<file path="src/rtl/riscv_lsu_pkg.sv">
// Shared definitions for the load/store unit: RV32I funct3 size codes and FSM states.
package riscv_lsu_pkg;

  localparam logic [2:0] F3_B  = 3'b000;
  localparam logic [2:0] F3_H  = 3'b001;
  localparam logic [2:0] F3_W  = 3'b010;
  localparam logic [2:0] F3_BU = 3'b100;
  localparam logic [2:0] F3_HU = 3'b101;

  typedef enum logic [2:0] {
    IDLE,
    LOAD,
    RMW_RD,
    WRITE,
    ERR
  } lsu_state_t;

endpackage

</file>
<file path="src/rtl/lsu_lane.sv">
// Combinational lane logic: sub-word load extraction/extension and sub-word store merge.
module lsu_lane
  import riscv_lsu_pkg::*;
(
  input  logic [2:0]  funct3,
  input  logic [1:0]  addr_lo,
  input  logic [31:0] word,
  input  logic [31:0] wdata,
  output logic [31:0] load_data,
  output logic [31:0] store_data
);

  function automatic logic [31:0] sext8(input logic signed [7:0] v);
    logic signed [31:0] r;
    r = v;
    return r;
  endfunction

  function automatic logic [31:0] sext16(input logic signed [15:0] v);
    logic signed [31:0] r;
    r = v;
    return r;
  endfunction

  logic [7:0]  byte_sel;
  logic [15:0] half_sel;

  always_comb begin
    byte_sel = word[{addr_lo, 3'b000} +: 8];
    half_sel = word[{addr_lo[1], 4'b0000} +: 16];
    case (funct3)
      F3_B:    load_data = sext8(byte_sel);
      F3_H:    load_data = sext16(half_sel);
      F3_BU:   load_data = {24'h0, byte_sel};
      F3_HU:   load_data = {16'h0, half_sel};
      default: load_data = word;
    endcase
  end

  // Stores overwrite only the addressed lane of the previously read word.
  always_comb begin
    store_data = word;
    case (funct3)
      F3_B:    store_data[{addr_lo, 3'b000} +: 8]     = wdata[7:0];
      F3_H:    store_data[{addr_lo[1], 4'b0000} +: 16] = wdata[15:0];
      F3_W:    store_data = wdata;
      default: store_data = word;
    endcase
  end

endmodule

</file>
<file path="src/rtl/riscv_lsu.sv">
// Load/store unit toward a single-cycle data memory; sub-word stores use read-modify-write.
// Optional build macro LSU_MISALIGN_TRAP_EN turns misaligned H/HU/SH/W requests into errors.
module riscv_lsu
  import riscv_lsu_pkg::*;
(
  input  logic        clk,
  input  logic        rst_n,
  input  logic        req,
  input  logic        we,
  input  logic [2:0]  funct3,
  input  logic [31:0] addr,
  input  logic [31:0] wdata,
  output logic        ready,
  output logic        done,
  output logic        err,
  output logic [31:0] rdata,
  output logic        mem_we,
  output logic [31:0] mem_a,
  output logic [31:0] mem_wd,
  input  logic [31:0] mem_rd
);

`ifdef LSU_MISALIGN_TRAP_EN
  localparam bit TRAP_MISALIGN = 1'b1;
`else
  localparam bit TRAP_MISALIGN = 1'b0;
`endif

  lsu_state_t  state, accept_state;
  logic [2:0]  f3_q;
  logic [31:0] addr_q, wdata_q, word_q;
  logic [31:0] lane_word, load_data, store_data;
  logic        invalid, misalign;

  // Classification of the request being presented in IDLE.
  always_comb begin
    if (we)
      invalid = !(funct3 == F3_B || funct3 == F3_H || funct3 == F3_W);
    else
      invalid = (funct3 == 3'b011 || funct3 == 3'b110 || funct3 == 3'b111);
    misalign = ((funct3 == F3_H || funct3 == F3_HU) && addr[0]) ||
               (funct3 == F3_W && addr[1:0] != 2'b00);
    if (invalid || (TRAP_MISALIGN && misalign))
      accept_state = ERR;
    else if (!we)
      accept_state = LOAD;
    else if (funct3 == F3_W)
      accept_state = WRITE;
    else
      accept_state = RMW_RD;
  end

  assign lane_word = (state == LOAD) ? mem_rd : word_q;

  lsu_lane u_lane (
    .funct3     (f3_q),
    .addr_lo    (addr_q[1:0]),
    .word       (lane_word),
    .wdata      (wdata_q),
    .load_data  (load_data),
    .store_data (store_data)
  );

  // Memory strobes decode from state, so reset removes mem_we without a clock.
  assign ready  = (state == IDLE);
  assign mem_we = (state == WRITE);
  assign mem_a  = ready ? 32'h0 : {addr_q[31:2], 2'b00};
  assign mem_wd = mem_we ? store_data : 32'h0;

  always_ff @(posedge clk or negedge rst_n) begin
    if (!rst_n) begin
      state   <= IDLE;
      f3_q    <= 3'b000;
      addr_q  <= 32'h0;
      wdata_q <= 32'h0;
      word_q  <= 32'h0;
      rdata   <= 32'h0;
      done    <= 1'b0;
      err     <= 1'b0;
    end else begin
      done <= 1'b0;
      err  <= 1'b0;
      case (state)
        IDLE: begin
          if (req) begin
            f3_q    <= funct3;
            addr_q  <= addr;
            wdata_q <= wdata;
            state   <= accept_state;
          end
        end
        LOAD: begin
          rdata <= load_data;
          done  <= 1'b1;
          state <= IDLE;
        end
        RMW_RD: begin
          word_q <= mem_rd;
          state  <= WRITE;
        end
        WRITE: begin
          done  <= 1'b1;
          state <= IDLE;
        end
        ERR: begin
          done  <= 1'b1;
          err   <= 1'b1;
          state <= IDLE;
        end
        default: state <= IDLE;
      endcase
    end
  end

endmodule

</file>
<file path="config.mk">
export PLATFORM = ihp-sg13g2
export DESIGN_NAME = riscv_lsu
export DESIGN_NICKNAME = d
export VERILOG_FILES = /design/src/rtl/riscv_lsu_pkg.sv /design/src/rtl/lsu_lane.sv /design/src/rtl/riscv_lsu.sv
export SDC_FILE = /design/constraint.sdc
export NUM_CORES = 1
export LEC_CHECK = 0
export ABC_AREA = 1
export BUFFER_PORTS_ARGS = -buffer_cell sg13g2_buf_2
export CORE_AREA = 18 18 194 197
export DETAILED_ROUTE_END_ITERATION = 10
export DIE_AREA = 0 0 212 215
export GPL_TIMING_DRIVEN = 0
export PLACE_DENSITY_LB_ADDON = 0.2
export RECOVER_POWER = 25
export SETUP_SLACK_MARGIN = 0.2
export SLEW_MARGIN = 20
export SYNTH_ARGS = -nofsm -noshare
export SYNTH_HDL_FRONTEND = slang
export SYNTH_HIERARCHICAL = 1
export SYNTH_SLANG_ARGS = --single-unit
</file>
<file path="constraint.sdc">
create_clock -name clk -period 2.4 [get_ports clk]
set_input_delay 0 -clock clk [delete_from_list [all_inputs] [get_ports clk]]
set_output_delay 0 -clock clk [all_outputs]
set_load 0.01 [all_outputs]
</file>
==> results of run 1 <==
## state kept, by name, summed over array words and instances, names as in the netlist
name     cells
addr_q      32
done         1
err          1
f3_q         3
rdata       32
state        3
wdata_q     32
word_q      32
## worst max-delay path by stage
stage / from / end / slack (ns)
final: state[1]$_DFFE_PN0P_ / mem_wd[15] / 0.33
after global routing: state[1]$_DFFE_PN0P_ / rdata[24]$_DFFE_PN0P_ / 0.20
after CTS: state[1]$_DFFE_PN0P_ / mem_wd[24] / 0.21
after detailed placement: state[1]$_DFFE_PN0P_ / rdata[15]$_DFFE_PN0P_ / 0.03
after global placement: rst_n / word_q[27]$_DFFE_PN0P_ / 0.45
after floorplan: state[1]$_DFFE_PN0P_ / rdata[20]$_DFFE_PN0P_ / 0.93
## layout make-up
cell class	instances	area (sq um)
timing repair buffer	409	4270
inverter	133	740
sequential	136	6660
clock inverter	8	43.5
clock buffer	49	1500
multi-input combinational	651	5740
fill	1657	11600
buffer	54	602
tie	2	14.5
## power by group
| group | internal (mW) | switching, mW |
|---|---|---|
| Clock | 1.98 | 0.846 |
| Combinational | 2.20 | 2.65 |
| Sequential | 4.56 | 0.446 |
## layer usage
layer   part of all wire  global-route usage
Metal5                 0                   0
Metal4             0.047             0.00287
Metal3              0.45               0.183
Metal2              0.50               0.279
## logic make-up after synthesis
| family | share of synthesized area |
|---|---|
| and+or+nand+nor | 0.271 |
| buffers and inverters | 0.0977 |
| AOI/OAI and AO/OA | 0.104 |
| DFF | 0.485 |
| muxes | 0.0422 |
| other | 0.000528 |
## layout by cell type, fill, tap and decap left out, types with 6 or more instances in the layout
master | Yosys | layout
a21oi_1 | 13 | 13
a22oi_1 | 8 | 8
buf_1 | 11 | 120
buf_16 | 0 | 16
buf_2 | 32 | 227
buf_8 | 8 | 41
dfrbpq_1 | 136 | 136
dlygate4sd3_1 | 0 | 104
inv_1 | 128 | 136
mux2_1 | 32 | 32
nand2_1 | 259 | 259
nand2_2 | 6 | 6
nand3_1 | 64 | 64
nor2_1 | 14 | 14
nor2b_1 | 92 | 91
nor3_1 | 23 | 23
o21ai_1 | 133 | 133
## worst max-delay path, stage by stage (launching register included)
cell,delay (ns)
dfrbpq_1,0.19
inv_1,0.07
nand3_1,0.05
buf_2,0.14
buf_4,0.14
buf_4,0.12
buf_2,0.10
buf_2,0.13
nand2_1,0.07
o21ai_1,0.05
buf_2,0.11
buf_1,0.07
buf_1,0.08
nand2_1,0.09
nand3_1,0.06
nor2b_2,0.13
buf_2,0.11
## repair_timing
item,CTS,global route
setup buffers,3,22
endpoints found under the hold margin,102,0
hold buffers,104,0
gates resized for setup,2,7
setup endpoints to repair,29,34
pin swaps,2,9
==> results_dict.tcl, run 1 <==
set metrics [dict create \
    status "finished with violations" \
    violations "max-fanout violations" \
    ys_top_cells_by_area "dfrbpq_1 (48%), nand2_1 (14%), o21ai_1 (8.8%)" \
    path_clk_slew_ns 0.03 \
    cap_violations 0 \
    slew_headroom 0.827 \
    ir_drop_uv 29700 \
    cts_tree "built" \
    track_usage 0.114 \
    dp.cells 1256 \
    ys_types 22 \
    htree_levels 5 \
    dieHeight_microns 215 \
    num-nets-final 1539 \
    cts_sinks 136 \
    synth_top_area_frac 0.485 \
    overflow 0 \
    fanout_violations 1 \
    drtIter0Drc 407 \
    clk_latency_ns 0.37 \
    power_density_mw_per_mm2 648 \
    fin_cells 1442 \
    diodes 0 \
    yosysMostFrequentCell "nand2_1" \
    netlist_instances 975 \
    die_w_microns 212 \
    detail_route.wl_per_cell_microns 27.3 \
    synth.top_cells.by_count "nand2_1 (259), dfrbpq_1 (136), o21ai_1 (133)" \
    finalSetupViolCount 0 \
    rsz0062_at_grt "false" \
    cts_max_path_buffers 3 \
    regToRegSetupSlack_ns 0.38 \
    wirelength_metal2_microns 19600 \
    max_freq_mhz 483 \
    antenna_found_initial 0 \
    cts_buffers 49 \
    design_area_sq_mm 0.0196 \
    synth-seq-cells 136 \
    fin_util 0.627 \
    drive_gt1_frac 0.211 \
    period_needed_ns 2.07 \
    metal3_length_microns 17900 \
    grt_pass1_wl_microns 57800 \
    dr.pass1.iters 5 \
    grt_max_degree 17 \
    clock_skew_ns 0.00692 \
    crit_arrival_ns 2.07 \
    avgSynthCellArea_sq_um 14.1 \
    via_per_inst 5.57 \
    fin_hold_ws_ns 0.164 \
    ys_seq_area_frac 0.485 \
    p_total_mw 12.7 \
    start_util 0.441 \
    fin_crit_sh 0.863 \
    portBuffers 200 \
    finalWirelength_microns 39400 \
    dp_slack_ns 0.0287 \
    worst_pin_slew_ns 0.434 \
    core_sq_mm 0.0312 \
    wl_metal4_microns 1870 \
    r2r_cells 17 \
    finalSetupTns_ns 0 \
    worstPathRequired_ns 2.40 \
    critPathLaunchType "flop" \
    r2r_end "rdata[24]$_DFFE_PN0P_" \
    yosys.area.top_type "dfrbpq_1" \
    power.leakage_nw 879 \
    rows 47 \
    num_tap_cells 0 \
    timing.rr.start "state[1]$_DFFE_PN0P_" \
    antenna_left 0 \
    slew_viol_final 0 \
    netlist_area_sq_mm 0.0137 \
    grt_pass1_vias 8104 \
    ys.flop_type "dfrbpq_1" \
    vias 8039 \
    cp_max_fo 8 \
    fin_ws_ns 0.328 \
    yosys_warnings 4 \
    syn_to_final_growth_pct 42.4 \
    boundaryPins 203 \
    finalHoldViolations 0 \
    globalplace.congestion 0.588 \
    crit_path_end_kind "output port" \
    design.die.area_sq_mm 0.0456 \
    holdCritPathClass "input port to asynchronous set/reset pin" \
    place_area_sq_mm 0.0162 \
    hpwl_microns 29700 \
    drc 0 \
    crit_type "flop to output port" \
    root_buffer "buf_8" \
]
Note: power is estimated with default switching activity, not from simulation.
==> run 2: changes to the inputs <==
--- a/config.mk
+++ b/config.mk
@@ -7,10 +7,10 @@
 export LEC_CHECK = 0
 export ABC_AREA = 1
 export BUFFER_PORTS_ARGS = -buffer_cell sg13g2_buf_2
-export CORE_AREA = 18 18 194 197
+export CORE_AREA = 18 18 207 210
 export DETAILED_ROUTE_END_ITERATION = 10
-export DIE_AREA = 0 0 212 215
-export GPL_TIMING_DRIVEN = 0
+export DIE_AREA = 0 0 225 228
+export GPL_TIMING_DRIVEN = 1
 export PLACE_DENSITY_LB_ADDON = 0.2
 export RECOVER_POWER = 25
 export SETUP_SLACK_MARGIN = 0.2
==> results_dict.tcl, run 2 (same netlist as run 1, synthesis figures left out) <==
set metrics [dict create \
    hpwl_microns 27900 \
    design.die.area_sq_mm 0.0513 \
    rows 50 \
    worstPathRequired_ns 2.40 \
    r2r_end "rdata[18]$_DFFE_PN0P_" \
    r2r_cells 14 \
    cts_max_path_buffers 3 \
    p_total_mw 12.2 \
    cts_tree "built" \
    fin_crit_sh 0.841 \
    start_util 0.386 \
    status "finished with violations" \
    boundaryPins 203 \
    slew_viol_final 0 \
    syn_to_final_growth_pct 38.4 \
    vias 7619 \
    dieHeight_microns 228 \
    period_needed_ns 2.02 \
    num_tap_cells 0 \
    power_density_mw_per_mm2 643 \
    antenna_found_initial 0 \
    portBuffers 200 \
    drtIter0Drc 430 \
    power.leakage_nw 1170 \
    path_clk_slew_ns 0.03 \
    num-nets-final 1496 \
    finalSetupTns_ns 0 \
    crit_chain "inv_1 > nand3_1 > buf_2 > buf_1 > buf_2 > buf_1 > o21ai_1 > buf_2 > nand2_1 > nand2_1 > nor2b_1 > buf_2" \
    wl_metal4_microns 1290 \
    finalHoldViolations 0 \
    crit_type "flop to output port" \
    grt_pass1_wl_microns 55100 \
    detail_route.wl_per_cell_microns 26.4 \
    drc 0 \
    die_w_microns 225 \
    multi_input_area_sq_mm 0.00574 \
    final_cell_mix "nand2_1 (259), buf_2 (175), buf_1 (139)" \
    violations "max-fanout violations" \
    slew_headroom 0.799 \
    crit_path_end_kind "output port" \
    antenna_left 0 \
    fanout_violations 1 \
    overflow 0 \
    ir_drop_uv 13900 \
    slowest_stage "nand3_1" \
    wirelength_metal2_microns 18200 \
    rsz0062_at_grt "false" \
    fin_cells 1399 \
    min_delay_path_depth 4 \
    drive_gt1_frac 0.172 \
    path_common_cell "buf_2" \
    min_to "wdata_q[26]$_DFFE_PN0P_" \
    cp_slowest_stage_delay_ns 0.19 \
    dp.cells 1220 \
    grt_pass1_vias 7756 \
    min-delay-start "wdata[26]" \
    cp_max_fo 8 \
    clk_latency_ns 0.37 \
    cts_buffers 49 \
    area.sequential_sq_mm 0.00666 \
    max_freq_mhz 496 \
    diodes 0 \
    crit_arrival_ns 2.02 \
    root_buffer "buf_8" \
    grt_max_degree 17 \
    via_per_inst 5.45 \
    dp_slack_ns 0.587 \
    metal3_length_microns 17400 \
    fillers 2100 \
    track_usage 0.0951 \
    cts_sinks 136 \
    core_sq_mm 0.0357 \
    final_common_cell "nand2_1" \
    cap_violations 0 \
    htree_levels 5 \
    dr.pass1.iters 4 \
    globalplace.congestion 0.574 \
    worst_pin_slew_ns 0.503 \
    regToRegSetupSlack_ns 0.50 \
    finalSetupViolCount 0 \
    timing.rr.start "state[1]$_DFFE_PN0P_" \
    fin_ws_ns 0.382 \
    finalWirelength_microns 37000 \
    clock_skew_ns 0.00731 \
    critPathLaunchType "flop" \
    fin_util 0.534 \
    holdCritPathClass "input port to flop" \
]
run 2: where the power goes:
group | switching (mW) | internal (mW)
Combinational | 2.42 | 1.93
Sequential | 0.482 | 4.56
Clock | 0.844 | 1.98
Total | 3.75 | 8.48
run 2: layout make-up:
type	instances	share of cell area
sequential	136	0.350
timing repair buffer	420	0.227
clock inverter	8	0.00229
inverter	133	0.0389
multi-input combinational	651	0.302
tie	2	0.000763
clock buffer	49	0.0791
run 2: through the flow:
stage | hold WS [ns] | instance area (sq um)
after floorplan | 0.0970 | 13800
after global placement | 0.175 | 15700
after detailed placement | 0.176 | 15700
after CTS | 0.152 | 19000
after global routing | 0.162 | 19000
final | 0.183 | 19000
run 2: what timing repair did:
item	in CTS	in global routing
setup buffers	0	17
resized for setup	0	1
setup endpoints to repair	0	9
hold endpoints to repair	103	0
hold buffers	105	0
run 2: per-layer routing:
metal   track usage  vias to the layer above  share of wire
Metal1            -                     4023              -
Metal5            0                        -        0.00059
Metal3        0.160                      172           0.47
Metal4      0.00139                        4          0.035
Metal2        0.226                     3420           0.49
run 2: worst max-delay path by stage:
stage,endpoint,cells past startpoint,slack [ns],start
final,mem_wd[25],12,0.38,state[1]$_DFFE_PN0P_
after global routing,mem_wd[27],12,0.20,state[1]$_DFFE_PN0P_
after CTS,mem_wd[29],11,0.27,state[1]$_DFFE_PN0P_
after detailed placement,rdata[16]$_DFFE_PN0P_,14,0.59,state[1]$_DFFE_PN0P_
after global placement,rdata[16]$_DFFE_PN0P_,14,0.64,state[1]$_DFFE_PN0P_
after floorplan,rdata[20]$_DFFE_PN0P_,12,0.93,state[1]$_DFFE_PN0P_
run 2: worst max-delay path: cells and delay by family (launching register included):
kind | cells | cell delay [ns]
buf+inv | 7 | 0.90
compound gates | 1 | 0.13
flops | 1 | 0.18
simple gates | 4 | 0.43
